$ cat config.mk
export PLATFORM = ihp-sg13g2
export DESIGN_NAME = usb_hid_mouse_in_responder
export DESIGN_NICKNAME = d
export VERILOG_FILES = /design/src/rtl/usb_hid_mouse_in_responder.sv
export SDC_FILE = /design/constraint.sdc
export NUM_CORES = 1
export LEC_CHECK = 0
export BUFFER_PORTS_ARGS = -buffer_cell sg13g2_buf_4
export CORE_MARGIN = 20
export CORE_UTILIZATION = 37
export DETAILED_ROUTE_END_ITERATION = 10
export PLACE_DENSITY = 0.66
export SYNTH_ARGS = -nofsm -noshare
export SYNTH_HDL_FRONTEND = slang
export SYNTH_SLANG_ARGS = --single-unit
$ cat constraint.sdc
create_clock -name clk -period 2.1 [get_ports clk]
set_input_delay 0.105 -clock clk [delete_from_list [all_inputs] [get_ports clk]]
set_output_delay 0.105 -clock clk [all_outputs]
set_load 0.05 [all_outputs]
$ cat src/rtl/usb_hid_mouse_in_responder.sv
// ----------------------------------------------------------------------------
// usb_hid_mouse_in_responder
//
// Device-side interrupt-IN endpoint for a HID boot-protocol mouse.
// This block collects button and motion input between host polls. It answers
// IN tokens addressed to this endpoint with one of the following:
//   - a data report (DATA0/DATA1),
//   - NAK,
//   - STALL.
// It also keeps the data toggle. A report that the host did not ACK is held
// and sent again, unchanged, on the next IN.
//
// Ports
//   clk, rst_n        system clock, asynchronous active-low reset
//   enable            endpoint configured; low clears all state and outputs
//   device_addr       address this device answers to
//   endpoint          interrupt IN endpoint number
//   halt              endpoint halted: answer STALL
//   toggle_clear      pulse: next data packet uses DATA0, drop held snapshot
//   in_buttons        button bitmap, latched on in_update
//   in_dx/dy/wheel    signed deltas, accumulated on in_update
//   in_update         pulse: qualify the input fields above
//   tok_valid/pid/addr/endp   token from the packet RX layer
//   hs_valid/hs_pid   handshake from the host
//   tx_start/tx_pid   start of a response packet and its PID
//   tx_data/_valid/_last/_ready  payload byte stream (valid/ready)
//   tx_done           packet fully sent on the wire
//   data_toggle       PID of the next new data packet (0 = DATA0)
//   report_pending    unsent input exists
//   ack_count         wrapping count of ACKed reports
// ----------------------------------------------------------------------------
module usb_hid_mouse_in_responder #(
    parameter int REPORT_BYTES    = 4,
    parameter int ACK_TIMEOUT_CYC = 1000
) (
    input  logic        clk,
    input  logic        rst_n,
    input  logic        enable,
    input  logic [6:0]  device_addr,
    input  logic [3:0]  endpoint,
    input  logic        halt,
    input  logic        toggle_clear,
    input  logic [7:0]  in_buttons,
    input  logic [7:0]  in_dx,
    input  logic [7:0]  in_dy,
    input  logic [7:0]  in_wheel,
    input  logic        in_update,
    input  logic        tok_valid,
    input  logic [3:0]  tok_pid,
    input  logic [6:0]  tok_addr,
    input  logic [3:0]  tok_endp,
    input  logic        hs_valid,
    input  logic [3:0]  hs_pid,
    output logic        tx_start,
    output logic [3:0]  tx_pid,
    output logic [7:0]  tx_data,
    output logic        tx_data_valid,
    output logic        tx_data_last,
    input  logic        tx_data_ready,
    input  logic        tx_done,
    output logic        data_toggle,
    output logic        report_pending,
    output logic [15:0] ack_count
);

    localparam logic [3:0] PID_IN    = 4'b1001;
    localparam logic [3:0] PID_ACK   = 4'b0010;
    localparam logic [3:0] PID_DATA0 = 4'b0011;
    localparam logic [3:0] PID_DATA1 = 4'b1011;
    localparam logic [3:0] PID_NAK   = 4'b1010;
    localparam logic [3:0] PID_STALL = 4'b1110;

    localparam logic [1:0] LAST_IDX = 2'(REPORT_BYTES - 1);
    localparam int         TIMER_W  = (ACK_TIMEOUT_CYC < 2) ? 1 : $clog2(ACK_TIMEOUT_CYC + 1);
    localparam logic [TIMER_W-1:0] TIMER_LOAD = TIMER_W'(ACK_TIMEOUT_CYC);

    typedef enum logic [2:0] {
        ST_IDLE,
        ST_SEND_HS,
        ST_SEND_DATA,
        ST_WAIT_TXDONE,
        ST_WAIT_ACK
    } state_t;

    // Add a delta to an accumulator. The result is clamped to [-127,+127],
    // so -128 never appears in a report.
    function automatic logic signed [7:0] sat_add(input logic signed [7:0] a,
                                                  input logic signed [7:0] b);
        logic signed [8:0] s;
        s = $signed({a[7], a}) + $signed({b[7], b});
        if (s > 9'sd127)
            return 8'sd127;
        else if (s < -9'sd127)
            return -8'sd127;
        else
            return $signed(s[7:0]);
    endfunction

    // ------------------------------------------------------------------------
    // State
    // ------------------------------------------------------------------------
    state_t              r_state;
    logic                r_tx_start;
    logic [3:0]          r_tx_pid;
    logic [1:0]          r_byte_idx;
    logic [TIMER_W-1:0]  r_timer;
    logic                r_toggle;
    logic                r_retx_valid;
    logic                r_pending;
    logic [15:0]         r_ack_count;
    logic signed [7:0]   r_acc_x, r_acc_y, r_acc_w;
    logic [7:0]          r_btn;
    logic [7:0]          r_last_btn;   // buttons of the last report snapshot
    logic [7:0]          r_snap_btn;
    logic signed [7:0]   r_snap_x, r_snap_y, r_snap_w;

    state_t              w_state_nxt;
    logic                w_tx_start_nxt;
    logic [3:0]          w_tx_pid_nxt;
    logic [1:0]          w_byte_idx_nxt;
    logic [TIMER_W-1:0]  w_timer_nxt;
    logic                w_toggle_nxt;
    logic                w_retx_nxt;
    logic                w_pending_nxt;
    logic [15:0]         w_ack_nxt;
    logic signed [7:0]   w_acc_x_nxt, w_acc_y_nxt, w_acc_w_nxt;
    logic [7:0]          w_btn_nxt;
    logic [7:0]          w_last_btn_nxt;
    logic [7:0]          w_snap_btn_nxt;
    logic signed [7:0]   w_snap_x_nxt, w_snap_y_nxt, w_snap_w_nxt;

    logic                w_match;
    logic                w_wheel_moved;
    logic [3:0]          w_data_pid;
    logic [7:0]          w_byte;

    assign w_match = tok_valid && (tok_pid == PID_IN) &&
                     (tok_addr == device_addr) && (tok_endp == endpoint);

    // A 3-byte report has no wheel byte, so wheel motion alone is not
    // treated as new input.
    assign w_wheel_moved = (REPORT_BYTES == 4) && (in_wheel != 8'd0);

    assign w_data_pid = r_toggle ? PID_DATA1 : PID_DATA0;

    // ------------------------------------------------------------------------
    // Next-state and next-register logic
    // ------------------------------------------------------------------------
    always_comb begin
        // NOTE: every variable gets its hold value first. Then no path
        // through the case can leave it unassigned, and no latch is inferred.
        w_state_nxt    = r_state;
        w_tx_start_nxt = 1'b0;
        w_tx_pid_nxt   = r_tx_pid;
        w_byte_idx_nxt = r_byte_idx;
        w_timer_nxt    = r_timer;
        w_toggle_nxt   = r_toggle;
        w_retx_nxt     = r_retx_valid;
        w_pending_nxt  = r_pending;
        w_ack_nxt      = r_ack_count;
        w_acc_x_nxt    = r_acc_x;
        w_acc_y_nxt    = r_acc_y;
        w_acc_w_nxt    = r_acc_w;
        w_btn_nxt      = r_btn;
        w_last_btn_nxt = r_last_btn;
        w_snap_btn_nxt = r_snap_btn;
        w_snap_x_nxt   = r_snap_x;
        w_snap_y_nxt   = r_snap_y;
        w_snap_w_nxt   = r_snap_w;

        case (r_state)
            ST_IDLE: begin
                if (w_match) begin
                    w_tx_start_nxt = 1'b1;
                    if (halt) begin
                        // STALL wins even over a held snapshot.
                        // The snapshot is kept for later.
                        w_tx_pid_nxt = PID_STALL;
                        w_state_nxt  = ST_SEND_HS;
                    end else if (r_retx_valid) begin
                        // Resend the snapshot with the same PID.
                        w_tx_pid_nxt   = w_data_pid;
                        w_byte_idx_nxt = 2'd0;
                        w_state_nxt    = ST_SEND_DATA;
                    end else if (r_pending) begin
                        w_snap_btn_nxt = r_btn;
                        w_snap_x_nxt   = r_acc_x;
                        w_snap_y_nxt   = r_acc_y;
                        w_snap_w_nxt   = r_acc_w;
                        w_last_btn_nxt = r_btn;
                        w_acc_x_nxt    = 8'sd0;
                        w_acc_y_nxt    = 8'sd0;
                        w_acc_w_nxt    = 8'sd0;
                        w_pending_nxt  = 1'b0;
                        w_retx_nxt     = 1'b1;
                        w_tx_pid_nxt   = w_data_pid;
                        w_byte_idx_nxt = 2'd0;
                        w_state_nxt    = ST_SEND_DATA;
                    end else begin
                        w_tx_pid_nxt = PID_NAK;
                        w_state_nxt  = ST_SEND_HS;
                    end
                end
            end

            ST_SEND_HS: begin
                if (tx_done) begin
                    w_tx_pid_nxt = 4'd0;
                    w_state_nxt  = ST_IDLE;
                end
            end

            ST_SEND_DATA: begin
                // tx_data_valid is high for the whole state, so ready alone
                // marks a byte as accepted.
                if (tx_data_ready) begin
                    if (r_byte_idx == LAST_IDX) begin
                        w_byte_idx_nxt = 2'd0;
                        w_state_nxt    = ST_WAIT_TXDONE;
                    end else begin
                        w_byte_idx_nxt = r_byte_idx + 2'd1;
                    end
                end
            end

            ST_WAIT_TXDONE: begin
                if (tx_done) begin
                    w_timer_nxt = TIMER_LOAD;
                    w_state_nxt = ST_WAIT_ACK;
                end
            end

            ST_WAIT_ACK: begin
                if (hs_valid && (hs_pid == PID_ACK)) begin
                    w_toggle_nxt = ~r_toggle;
                    w_retx_nxt   = 1'b0;
                    w_ack_nxt    = r_ack_count + 16'd1;
                    w_tx_pid_nxt = 4'd0;
                    w_state_nxt  = ST_IDLE;
                end else if (hs_valid || (r_timer <= TIMER_W'(1))) begin
                    // No ACK. Keep retx_valid and the toggle, so the next IN
                    // repeats the same packet.
                    w_tx_pid_nxt = 4'd0;
                    w_state_nxt  = ST_IDLE;
                end else begin
                    w_timer_nxt = r_timer - TIMER_W'(1);
                end
            end

            default: begin
                w_tx_pid_nxt = 4'd0;
                w_state_nxt  = ST_IDLE;
            end
        endcase

        // Input accumulation is applied after the snapshot decision.
        // An update in the snapshot cycle therefore adds into the freshly
        // cleared accumulators. It is compared against the buttons that
        // were just snapshotted.
        if (in_update) begin
            w_btn_nxt   = in_buttons;
            w_acc_x_nxt = sat_add(w_acc_x_nxt, $signed(in_dx));
            w_acc_y_nxt = sat_add(w_acc_y_nxt, $signed(in_dy));
            w_acc_w_nxt = sat_add(w_acc_w_nxt, $signed(in_wheel));
            if ((in_buttons != w_last_btn_nxt) || (in_dx != 8'd0) ||
                (in_dy != 8'd0) || w_wheel_moved)
                w_pending_nxt = 1'b1;
        end

        // toggle_clear overrides everything else. A discarded snapshot is
        // lost: it is not merged back into the accumulators.
        if (toggle_clear) begin
            w_toggle_nxt = 1'b0;
            w_retx_nxt   = 1'b0;
        end
    end

    // ------------------------------------------------------------------------
    // State register
    // ------------------------------------------------------------------------
    always_ff @(posedge clk or negedge rst_n) begin
        if (!rst_n) begin
            r_state      <= ST_IDLE;
            r_tx_start   <= 1'b0;
            r_tx_pid     <= 4'd0;
            r_byte_idx   <= 2'd0;
            r_timer      <= '0;
            r_toggle     <= 1'b0;
            r_retx_valid <= 1'b0;
            r_pending    <= 1'b0;
            r_ack_count  <= 16'd0;
            r_acc_x      <= 8'sd0;
            r_acc_y      <= 8'sd0;
            r_acc_w      <= 8'sd0;
            r_btn        <= 8'd0;
            r_last_btn   <= 8'd0;
            r_snap_btn   <= 8'd0;
            r_snap_x     <= 8'sd0;
            r_snap_y     <= 8'sd0;
            r_snap_w     <= 8'sd0;
        end else if (!enable) begin
            // When the endpoint is unconfigured, everything is cleared.
            // This also aborts a packet in flight.
            r_state      <= ST_IDLE;
            r_tx_start   <= 1'b0;
            r_tx_pid     <= 4'd0;
            r_byte_idx   <= 2'd0;
            r_timer      <= '0;
            r_toggle     <= 1'b0;
            r_retx_valid <= 1'b0;
            r_pending    <= 1'b0;
            r_ack_count  <= 16'd0;
            r_acc_x      <= 8'sd0;
            r_acc_y      <= 8'sd0;
            r_acc_w      <= 8'sd0;
            r_btn        <= 8'd0;
            r_last_btn   <= 8'd0;
            r_snap_btn   <= 8'd0;
            r_snap_x     <= 8'sd0;
            r_snap_y     <= 8'sd0;
            r_snap_w     <= 8'sd0;
        end else begin
            // NOTE: non-blocking assignments here. Every register samples
            // the values from before this edge, whatever the statement order.
            r_state      <= w_state_nxt;
            r_tx_start   <= w_tx_start_nxt;
            r_tx_pid     <= w_tx_pid_nxt;
            r_byte_idx   <= w_byte_idx_nxt;
            r_timer      <= w_timer_nxt;
            r_toggle     <= w_toggle_nxt;
            r_retx_valid <= w_retx_nxt;
            r_pending    <= w_pending_nxt;
            r_ack_count  <= w_ack_nxt;
            r_acc_x      <= w_acc_x_nxt;
            r_acc_y      <= w_acc_y_nxt;
            r_acc_w      <= w_acc_w_nxt;
            r_btn        <= w_btn_nxt;
            r_last_btn   <= w_last_btn_nxt;
            r_snap_btn   <= w_snap_btn_nxt;
            r_snap_x     <= w_snap_x_nxt;
            r_snap_y     <= w_snap_y_nxt;
            r_snap_w     <= w_snap_w_nxt;
        end
    end

    // ------------------------------------------------------------------------
    // Outputs
    // ------------------------------------------------------------------------
    always_comb begin
        w_byte = 8'd0;
        case (r_byte_idx)
            2'd0:    w_byte = r_snap_btn;
            2'd1:    w_byte = r_snap_x;
            2'd2:    w_byte = r_snap_y;
            default: w_byte = r_snap_w;
        endcase
    end

    // All outputs are gated by enable, so they drop in the same cycle that
    // enable falls. There is no wait for the register clear.
    assign tx_start       = enable & r_tx_start;
    assign tx_pid         = enable ? r_tx_pid : 4'd0;
    assign tx_data_valid  = enable & (r_state == ST_SEND_DATA);
    assign tx_data        = tx_data_valid ? w_byte : 8'd0;
    assign tx_data_last   = tx_data_valid & (r_byte_idx == LAST_IDX);
    assign data_toggle    = enable & r_toggle;
    assign report_pending = enable & r_pending;
    assign ack_count      = enable ? r_ack_count : 16'd0;

endmodule

======== Yosys cells after proc, flatten, opt, wreduce, memory -nomap -nowiden ========
Cells that the tools add are included.
cells by class
  multiplexer cells ....................... 123
  multipliers ............................. 0
  div/mod/pow operators ................... 0
  add/subtract/negate cells ............... 6
  reductions and logical operators ........ 22
  $lt $le $gt $ge ......................... 7
  bitwise operators ....................... 6
  shifts and indexed selects .............. 0
  equal/unequal tests ..................... 39
operators with widths
  kind                                                             number
  2-to-1 mux 8 bit                                                 60
  2-to-1 mux 16 bit                                                4
  2-to-1 mux 10 bit                                                4
  2-to-1 mux 4 bit                                                 10
  adder 8 x 8 -> 9 bit                                             3
  greater-than comparator 9 x 8 -> 1 bit, second input constant    3
  < comparator 9 x 8 -> 1 bit, second input constant               3
  2-to-1 mux 3 bit                                                 8
  one-hot mux 8 bit (3 select lines)                               1
  nonzero test 8 bit                                               3
  2-to-1 mux 1 bit                                                 21
  inequality test 3 bit, second input constant                     7
  2-to-1 mux 2 bit                                                 10
  inequality test 4 bit, second input constant                     5
  one-hot mux 10 bit (2 select lines)                              1
  adder 16 x 1 -> 16 bit, second input constant                    1
  one-hot mux 4 bit (4 select lines)                               1
  one-hot mux 3 bit (5 select lines)                               1
  inequality test 2 x 1 -> 1 bit, second input constant            6
  inequality test 3 x 1 -> 1 bit, second input constant            4
  AND reduction 4 bit                                              3
  less-or-equal comparator 10 x 1 -> 1 bit, second input constant  1
  AND reduction 5 bit                                              2
  subtractor 10 x 1 -> 10 bit, second input constant               1
  25 further kinds                                                 40
storage, ports and cells
  logic and storage cells ................. 221
  RAM bits ................................ 0
  input port bits ......................... 72
  latch bits .............................. 0
  ROM bits ................................ 0
  output and inout bits ................... 33
  memories kept ........................... 0
  register bits ........................... 111

======== Longest topological paths before layout ========
Gate-level depths: netlist of run 1.
  depth in word-level cells ............... 13
  depth in mapped cells ................... 16

======== Least setup slack after synthesis of run 1 ========
No wires, ideal clock.
  kind .................................... register -> register
  start point ............................. register r_state[0]
  end point ............................... register r_ack_count[15]
  required time ........................... 1978 ps
  path slack .............................. 246 ps
  setup time .............................. 122 ps
  clock period less this slack ............ 1854 ps
  stages on the path, launching flop included .. 14
  arrival time ............................ 1732 ps
  cell sequence ........................... dfrbpq_1 > buf_2 > nor2_1 > nand2_2 > nor4_1 > nand4_1 > nor2_1 > and2_1 > buf_1 > and4_1 > buf_2 > nand4_1 > xor2_1 > nor2_1
between the ends
  cells in the longest elaborated chain, start to end .. 3
ends and longest elaborated chain
  what                                      RTL line  text
  from (decl)                               102       state_t r_state;
  from (signal assigned)                    325       r_state <= w_state_nxt;
  == test 3 bit                             171       case (r_state)
  inequality test 2 x 1 -> 1 bit (no line)  -
  AND reduction 2 bit (no line)             -
  to (signal assigned)                      333       r_ack_count <= w_ack_nxt;
  to (decl)                                 110       logic [15:0] r_ack_count;
Every way passes these cells.
A chain may end at the register's enable or synchronous reset.

======== Final worst setup path of run 1 ========
  start point ............................. register r_acc_x[2]
  end point ............................... register r_acc_x[5]
between the ends
  cells in the longest elaborated chain, start to end .. 11
  elaborated cells on any way between the ends .. 12
  classes of those cells .................. add/sub: 1; order compare: 2; mux: 9
ends and longest elaborated chain
  what                         RTL line  text
  from (decl)                  111       logic signed [7:0] r_acc_x, r_acc_y, r_acc_w;
  from (signal assigned)       334       r_acc_x <= w_acc_x_nxt;
  2-to-1 mux 8 bit             185       end else if (r_pending) begin
  2-to-1 mux 8 bit             180       end else if (r_retx_valid) begin
  2-to-1 mux 8 bit             175       if (halt) begin
  2-to-1 mux 8 bit             173       if (w_match) begin
  2-to-1 mux 8 bit (*)         171
  adder 8 x 8 -> 9 bit (*)     90        s = $signed({a[7], a}) + $signed({b[7], b});
  < comparator 9 x 8 -> 1 bit  93        else if (s < -9'sd127)
  2-to-1 mux 8 bit             93
  2-to-1 mux 8 bit (*)         91        if (s > 9'sd127)
  2-to-1 mux 8 bit (*)         260       if (in_update) begin
  2-to-1 mux 8 bit (*)         301       end else if (!enable) begin
Mark *: on every way between the ends. The rest lies on a longest branch, timed or not.

==> impl_metrics.json, run 1 <==
{
  "status": "complete, but fails checks",
  "violations": "max-fanout violations",
  "ys_warn_count": 1,
  "worst-path-buf-inv": 5,
  "synth_area_leader_cell": "dfrbpq_1",
  "ys_seq_area_frac": 0.3512,
  "vias_per_cell": 6.535,
  "antenna_cells": 0,
  "critical-path-top-delay-family": "buffers and inverters",
  "final_hold_viol_count": 0,
  "top_regs": "r_ack_count x16, r_timer x10",
  "grt_pass1_vias": 8622,
  "coreArea_sq_um": 40870,
  "drtIter0Drc": 576,
  "setup_violations": 0,
  "numClockSinks": 111,
  "vdd_drop_max_uv": 5538,
  "syn_inst": 1173,
  "powerDensity_nw_per_um2": 340.7,
  "endpoint_kind": "flop",
  "hp-class": "input pin to flop",
  "whs_path_depth": 3,
  "reg2reg_depth": 14,
  "metal4_length_um": 1345,
  "dr.pass1.iters": 5,
  "critical_path.max_stage_delay_ps": 220,
  "holdPathEnd": "r_btn[3]",
  "port_buffers": 104,
  "drive_above_1_share": 0.1176,
  "crit_path_start_kind": "flop",
  "layout.nets": 1416,
  "synth_nets": 1245,
  "die_h_um": 244.6,
  "clock_skew_ps": 5.266,
  "grt_start_max_net_pins": 17,
  "gr-total-overflow": 0,
  "cp_slowest_cell": "dfrbpq_1",
  "grtUsageTotal": 0.08128,
  "regMostFlops": "r_ack_count",
  "syn_area_sq_um": 15480,
  "tap_cells": 0,
  "vias": 8776,
  "die-area_sq_um": 59810,
  "crit_fanout": 8,
  "tightestPinTransition_ps": 420.1,
  "arrival_ps": 2160,
  "rows": 53,
  "htree_levels": 4,
  "slew_viol_final": 0,
  "drv_cap": 0,
  "detail-route-antenna-nets": 0,
  "min-delay-start": "in_buttons[3]",
  "wl_metal3_um": 17130,
  "crit_chain": "buf_2 -> nor2_1 -> nand2b_1 -> o21ai_1 -> buf_2 -> buf_1 -> inv_1 -> a221oi_1 -> a22oi_1 -> and3_1 -> o21ai_1 -> nand4_1 -> buf_4 -> a22oi_1",
  "slew_headroom": 0.8324,
  "clk_latency_ps": 300,
  "synth_ff_type": "dfrbpq_1",
  "highest_layer": "Metal5",
  "fin_ws_ps": 115.2,
  "grt_pass1_wl_um": 57300,
  "fanout_violations": 1,
  "finalCritPeriodShare": 0.9451,
  "cts_buffers": 17,
  "crit_type": "flop to flop",
  "largest_reg_flops": 16,
  "start_util": 0.3788,
  "fin_area_sq_um": 18210,
  "yosys.cell_count.top_type": "nand2_1",
  "ys_top_cells_by_count": "159 x nand2_1, 111 x dfrbpq_1, 107 x o21ai_1",
  "syn2layout_area_growth_pct": 17.65,
  "finalWirelength_um": 36830,
  "antenna_found_initial": 0,
  "clk_pin_slew_ps": 30,
  "placed_area_sq_um": 17220,
  "yosysUniqueCellTypes": 33,
  "ys_seq_elements": 111,
  "dp_slack_ps": -15.82,
  "syn_avg_cell_area_sq_um": 13.20,
  "ios": 105,
  "fmax_mhz": 503.8,
  "die_width_um": 244.6,
  "p_leak_nw": 1497,
  "rr_startpoint": "r_acc_x[2]",
  "cts_tree": "built",
  "final_util": 0.4457,
  "fin_crit_ps": 1985,
  "yosysTopAreaCellShare": 0.3512,
  "wl_metal2_um": 18280,
  "yosys-top-cells-area": "dfrbpq_1 35%, nand2_1 7.5%, o21ai_1 6.3%",
  "drc": 0,
  "cts_root_buf": "buf_8",
  "dp_hpwl_um": 30390,
  "crit_start": "r_acc_x[2]",
  "required_ps": 2270,
  "wl_per_cell_um": 27.43,
  "gp_congestion": 0.5588,
  "worstReg2RegEnd": "r_acc_x[5]",
  "cts_buffer_depth": 2,
  "r2r_slack_ps": 120
}
logic make-up (layout without fill, tap and decap cells):
logic type / Yosys count / count (layout) / share of synthesized area
xor gates and xnor gates: 49 / 49 / 0.04594
buffers and inverters: 165 / 335 / 0.07770
AOI/OAI and AO/OA: 261 / 261 / 0.1652
muxes: 25 / 25 / 0.03961
and+or+nand+nor: 562 / 562 / 0.3203
DFF: 111 / 111 / 0.3512
repair_timing:
item                                    in CTS  in global routing
resized for setup                            0                  8
hold buffers                                10                  0
endpoints found under the setup margin       0                 17
endpoints found under the hold margin       10                  0
setup buffers                                0                  4
worst register-to-register path, delay by kind of cell, from the launching register on:
family                 cells  stage delay, ps
flip-flops                 1             220
AO/OA/AOI/OAI              5             560
AND/OR/NAND/NOR            4             460
buffers and inverters      5             610
where the power goes:
| part | internal, W | total [W] | switching, W |
|---|---|---|---|
| registers | 0.00306 | 0.00317 | 0.000108 |
| clock network | 0.00114 | 0.00173 | 0.000584 |
| logic | 0.000548 | 0.00131 | 0.000762 |
| total | 0.00475 | 0.00621 | 0.00145 |
cell type report:
cell class	instances	area [sq um]
clock buffer	17	749.3
clock inverter	1	5.443
fill	2565	22650
inverter	42	228.6
multi-input combinational	897	8872
sequential	111	5438
timing repair buffer	275	2921
layer usage:
metal	GRT usage	up-vias
Metal1	-	4463
Metal2	0.1949	4038
Metal3	0.1358	264
Metal4	0.0002946	11
Metal5	0	-
through the flow:
| step | std cells | total power [W] | TNS (ps) | hold WS (ps) |
|---|---|---|---|---|
| 4_1_cts | 1339 | 0.006204 | 0 | 0.6496 |
| 3_5_place_dp | 1311 | 0.004466 | -15.82 | 282.7 |
| 6_report | 1343 | 0.006206 | 0 | 13.02 |
| 2_1_floorplan | 1173 | 0.004064 | 0 | 202.0 |
| 3_3_place_gp | 1311 | 0.004447 | 0 | 279.9 |
| 5_1_grt | 1343 | 0.006439 | -18.94 | 2.255 |
cell usage in the layout, fill, tap and decap left out, types with 23 or more instances in the layout:
cell type / count
nand2_1: 159
buf_1: 135
dfrbpq_1: 111
buf_4: 110
o21ai_1: 107
a21oi_1: 101
nor2_1: 94
and2_1: 75
inv_1: 43
nand3_1: 40
nor3_1: 39
nor4_1: 31
xor2_1: 28
nand4_1: 23
worst max-delay path by stage:
stage / end / slack [ps] / depth (start not counted)
CTS: r_acc_y[5] / 40 / 10
global placement: r_pending / 50 / 13
global route: r_acc_x[5] / -10 / 14
detailed placement: r_acc_x[5] / -20 / 13
finish: r_acc_x[5] / 120 / 14
floorplan: r_ack_count[15] / 250 / 13
Note: power is estimated with default switching activity, not from simulation.
==> inputs of run 2 (changes only) <==
CORE_UTILIZATION = 35   (was 37)
PLACE_DENSITY = 0.63   (was 0.66)
==> run 2 against run 1 <==
The run still ends with max-fanout violations unresolved; clock skew rose by 2.5 ps; global-route usage shrank 0.19 points; core utilization decreased by 1.4 points; via count grew 0.72%; cell count increased by 2.1%; non-clock buffer count up 28; worst hold slack better by 6.8 ps; combinational power barely moved; cell area grew 1.4%; critical endpoint is now r_acc_y[5].
==> impl_metrics.json, run 2 (same netlist as run 1, synthesis figures left out) <==
{
  "status": "complete, but fails checks",
  "violations": "max-fanout violations",
  "numClockSinks": 111,
  "fmax_mhz": 500.4,
  "fanout_violations": 1,
  "rows": 54,
  "tap_cells": 0,
  "antenna_found_initial": 0,
  "grt_pass1_wl_um": 58450,
  "reg2reg_depth": 14,
  "endpoint_kind": "flop",
  "gp_congestion": 0.5560,
  "crit_chain": "buf_1 -> and3_1 -> a221oi_1 -> o21ai_1 -> and2_2 -> nor4_2 -> nor4_2 -> buf_2 -> a221oi_1 -> buf_2 -> nand4_1 -> nand4_1 -> buf_4 -> nor3_1",
  "detail-route-antenna-nets": 0,
  "arrival_ps": 2170,
  "die-area_sq_um": 62660,
  "layout.nets": 1444,
  "antenna_cells": 0,
  "p_leak_nw": 1611,
  "critical_path.max_stage_delay_ps": 230,
  "setup_violations": 0,
  "die_width_um": 250.3,
  "wl_per_cell_um": 27.79,
  "power_w": 0.006233,
  "fin_crit_ps": 1999,
  "cts_tree": "built",
  "cts_root_buf": "buf_8",
  "dp_hpwl_um": 30780,
  "drtIter0Drc": 467,
  "finalWirelength_um": 38100,
  "tightestPinTransition_ps": 419.6,
  "worstReg2RegEnd": "r_acc_y[5]",
  "syn2layout_area_growth_pct": 19.35,
  "cts_buffers": 17,
  "clk_latency_ps": 300,
  "grtUsageTotal": 0.07943,
  "final_cell_mix": "163 x buf_1, 159 x nand2_1, 110 x dfrbpq_1, 107 x o21ai_1, 107 x buf_4",
  "finalCritPeriodShare": 0.9517,
  "crit_type": "flop to flop",
  "final_hold_viol_count": 0,
  "vias_per_cell": 6.447,
  "grt_start_max_net_pins": 17,
  "slew_viol_final": 0,
  "final_util": 0.4316,
  "holdPathEnd": "r_toggle",
  "coreArea_sq_um": 42820,
  "worst-path-buf-inv": 4,
  "vias": 8839,
  "crit_path_start_kind": "flop",
  "critical-path-top-delay-family": "simple AND/OR/NAND/NOR gates",
  "drive_above_1_share": 0.1196,
  "grt_pass1_vias": 8785,
  "drv_cap": 0,
  "whs_path_depth": 3,
  "dr.pass1.iters": 5,
  "r2r_slack_ps": 100,
  "required_ps": 2270,
  "start_util": 0.3616,
  "vdd_drop_max_uv": 3968,
  "clock_skew_ps": 7.791,
  "layout_commonest_cell": "buf_1",
  "cp_slowest_cell": "a221oi_1",
  "drc": 0,
  "rr_startpoint": "r_acc_y[0]",
  "regMostFlops": "r_ack_count",
  "min-delay-start": "toggle_clear",
  "crit_fanout": 5,
  "slew_headroom": 0.8327,
  "largest_reg_flops": 16,
  "die_h_um": 250.3,
  "clk_pin_slew_ps": 30,
  "cts_buffer_depth": 2,
  "ios": 105,
  "gr-total-overflow": 0,
  "powerDensity_nw_per_um2": 337.3,
  "hp-class": "input pin to flop",
  "top_regs": "r_ack_count x16, r_timer x10",
  "htree_levels": 4,
  "port_buffers": 104
}
-- run 2: metal layers --
layer	wire length, um	track usage
Metal2	19000	0.1912
Metal3	17630	0.1315
Metal4	1470	0.001119
Metal5	0	0
-- run 2: worst max path at each step --
stage,start,depth (start not counted),slack (ps),to
floorplan,r_state[0],13,250,r_ack_count[15]
global placement,device_addr[5],14,50,r_acc_y[3]
detailed placement,device_addr[3],14,20,r_acc_w[5]
CTS,r_state[0],13,50,r_acc_w[5]
global route,r_acc_x[0],14,-30,r_acc_x[0]
finish,r_acc_y[0],14,100,r_acc_y[5]
-- run 2: worst register-to-register path, stage by stage, from the launching register on --
cell and delay [ps]:
dfrbpq_1 190, buf_1 90, and3_1 100, a221oi_1 230
o21ai_1 150, and2_2 140, nor4_2 170, nor4_2 90
buf_2 80, a221oi_1 160, buf_2 130, nand4_1 110
nand4_1 80, buf_4 110, nor3_1 40
-- run 2: final cells by class --
type | instances | area [sq um]
clock buffer | 17 | 749.3
clock inverter | 1 | 5.443
fill | 2701 | 24340
inverter | 42 | 228.6
multi-input combinational | 897 | 8925
sequential | 111 | 5440
timing repair buffer | 303 | 3130
-- run 2: power by group --
part | total (W) | switching [W] | internal, W
clock network | 0.00173 | 0.000587 | 0.00114
logic | 0.00133 | 0.000770 | 0.000563
registers | 0.00317 | 0.000108 | 0.00306
total | 0.00623 | 0.00146 | 0.00477
-- run 2: what timing repair did --
action / CTS / global route
setup endpoints to repair: 0 / 20
hold buffers: 7 / 2
endpoints found under the hold margin: 7 / 2
setup buffers: 0 / 10
gates resized for setup: 0 / 16
-- run 2: metrics by stage --
stage	area, sq um	TNS, ps	hold WS (ps)	std cells	setup WS [ps]
finish	18480	0	19.84	1371	101.5
global route	18480	-35.65	1.920	1371	-30.67
CTS	18270	0	0.8160	1359	45.84
detailed placement	17410	0	284.6	1334	20.97
global placement	17410	0	281.6	1334	45.79
floorplan	15480	0	202.0	1173	245.7
==> inputs of run 3 (changes only) <==
CTS_BUF_LIST = sg13g2_buf_8   (was default)
==> run 3 against run 2 <==
The run still ends with max-fanout violations unresolved; non-clock buffer count shrank 9; sequential power hardly changed; critical endpoint is now r_acc_x[0]; first-iteration DRC count up 3.9%; core utilization shrank 1.2 points; via count shrank 0.41%; global-route usage decreased by 0.052 points.
==> impl_metrics.json, run 3 (same netlist as run 1, synthesis figures left out) <==
{
  "status": "complete, but fails checks",
  "violations": "max-fanout violations",
  "fin_crit_ps": 2003,
  "start_util": 0.3616,
  "wl_per_cell_um": 27.76,
  "syn2layout_area_growth_pct": 16.08,
  "power_w": 0.005576,
  "cts_buffers": 17,
  "layout_commonest_cell": "buf_1",
  "gp_congestion": 0.5560,
  "die_h_um": 250.3,
  "endpoint_kind": "flop",
  "gr-total-overflow": 0,
  "p_leak_nw": 1627,
  "clock_skew_ps": 6.851,
  "drtIter0Drc": 485,
  "min-delay-start": "halt",
  "clk_pin_slew_ps": 30,
  "vias_per_cell": 6.463,
  "rr_startpoint": "r_acc_x[0]",
  "fanout_violations": 1,
  "holdPathEnd": "r_tx_pid[2]",
  "cts_buffer_depth": 2,
  "slew_viol_final": 0,
  "cts-hold-fix-buffers": 0,
  "hp-class": "input pin to flop",
  "final_cell_mix": "163 x buf_1, 159 x nand2_1, 110 x dfrbpq_1, 107 x o21ai_1, 107 x buf_4",
  "fin_area_sq_um": 17970,
  "holdWs_ps": 58.31,
  "port_buffers": 104,
  "powerDensity_nw_per_um2": 310.3,
  "slew_headroom": 0.8367,
  "vias": 8803,
  "tightestPinTransition_ps": 409.3,
  "crit_start": "r_acc_x[0]",
  "cts_root_buf": "buf_8",
  "worstReg2RegEnd": "r_acc_x[0]",
  "drv_cap": 0,
  "fill_cells": 2749,
  "final_hold_viol_count": 0,
  "clk_latency_ps": 230,
  "top_regs": "r_ack_count x16, r_timer x10",
  "finalWirelength_um": 37810,
  "crit_path_start_kind": "flop",
  "fin_ws_ps": 96.95,
  "fmax_mhz": 499.2,
  "drive_above_1_share": 0.1197,
  "grt_pass1_vias": 8778,
  "dp_hpwl_um": 30780,
  "layout.nets": 1435,
  "finalCritPeriodShare": 0.9538,
  "htree_levels": 4,
  "antenna_found_initial": 0,
  "setup_violations": 0,
  "die-area_sq_um": 62660,
  "grtUsageTotal": 0.07891,
  "numClockSinks": 111,
  "cts_tree": "built",
  "r2r_slack_ps": 100,
  "critical_path.max_stage_delay_ps": 200,
  "regMostFlops": "r_ack_count",
  "detail-route-antenna-nets": 0,
  "rows": 54,
  "reg2reg_depth": 14,
  "antenna_cells": 0,
  "vdd_drop_max_uv": 6388,
  "crit_chain": "a21o_1 -> a221oi_1 -> buf_2 -> a221oi_1 -> buf_1 -> nor3_2 -> mux2_1 -> a221oi_1 -> buf_2 -> and3_1 -> o21ai_1 -> buf_2 -> and3_1 -> nor4_2",
  "drc": 0,
  "dp_slack_ps": 20.97,
  "dr.pass1.iters": 5,
  "tap_cells": 0,
  "largest_reg_flops": 16,
  "crit_type": "flop to flop",
  "coreArea_sq_um": 42820,
  "die_width_um": 250.3,
  "required_ps": 2190,
  "grt_pass1_wl_um": 58190,
  "ios": 105,
  "grt_start_max_net_pins": 17,
  "whs_path_depth": 3,
  "cp_slowest_cell": "mux2_1",
  "arrival_ps": 2100,
  "crit_fanout": 4,
  "placed_area_sq_um": 17410
}
-- run 3: cell types whose count changed in the layout (fill, tap and decap cells not counted) --
| cell | delta |
|---|---|
| buf_16 | -16 |
| buf_8 | +16 |
| dlygate4sd3_1 | -9 |
| nor4_1 | +1 |
| nor4_2 | -1 |
-- run 3: per-stage QoR --
step,setup TNS (ps),std cells,util
final,0,1362,0.4197
after global routing,-49.86,1362,0.4197
after CTS,0,1352,0.4160
after detailed placement,0,1334,0.4065
after global placement,0,1334,0.4065
after floorplan,0,1173,-
-- run 3: area by class of cell --
class                      instances  area, sq um  area share
clock buffer                      17        401.0     0.02231
clock inverter                     1        5.443   0.0003029
inverter                          42        228.6     0.01272
multi-input combinational        897         8914      0.4960
sequential                       111         5440      0.3027
timing repair buffer             294         2983      0.1660
-- run 3: layer usage --
metal	GRT usage	wire, um	part of all wire	vias up
Metal3	0.1317	17550	0.46	249
Metal4	0.0006292	1402	0.037	4
Metal2	0.1891	18780	0.50	4053
Metal1	-	-	-	4497
Metal5	0	74	0.0020	-
-- run 3: how the worst max path moves through the flow --
stage                       to  slack [ps]  depth (start not counted)
2_1_floorplan  r_ack_count[15]         250                         13
5_1_grt             r_acc_x[0]         -30                         14
4_1_cts             r_acc_y[0]          50                         12
3_3_place_gp        r_acc_y[3]          50                         14
3_5_place_dp        r_acc_w[5]          20                         14
6_report            r_acc_x[0]         100                         14
-- run 3: where the power goes --
part | internal [W] | switching [W] | total [W]
Sequential | 0.00306 | 0.000106 | 0.00317
Clock | 0.000592 | 0.000496 | 0.00109
Combinational | 0.000555 | 0.000767 | 0.00132
-- run 3: critical path: cells and delay by family, from the launching register on --
kind / cells / cell delay (ps)
AOI/OAI and AO/OA: 5 / 550
and+or+nand+nor: 4 / 470
buffers and inverters: 4 / 450
muxes: 1 / 200
DFF: 1 / 190
-- run 3: repair_timing --
| action | in CTS | in global routing |
|---|---|---|
| setup buffers | 0 | 10 |
| setup endpoints to repair | 0 | 20 |
| gates resized for setup | 0 | 14 |
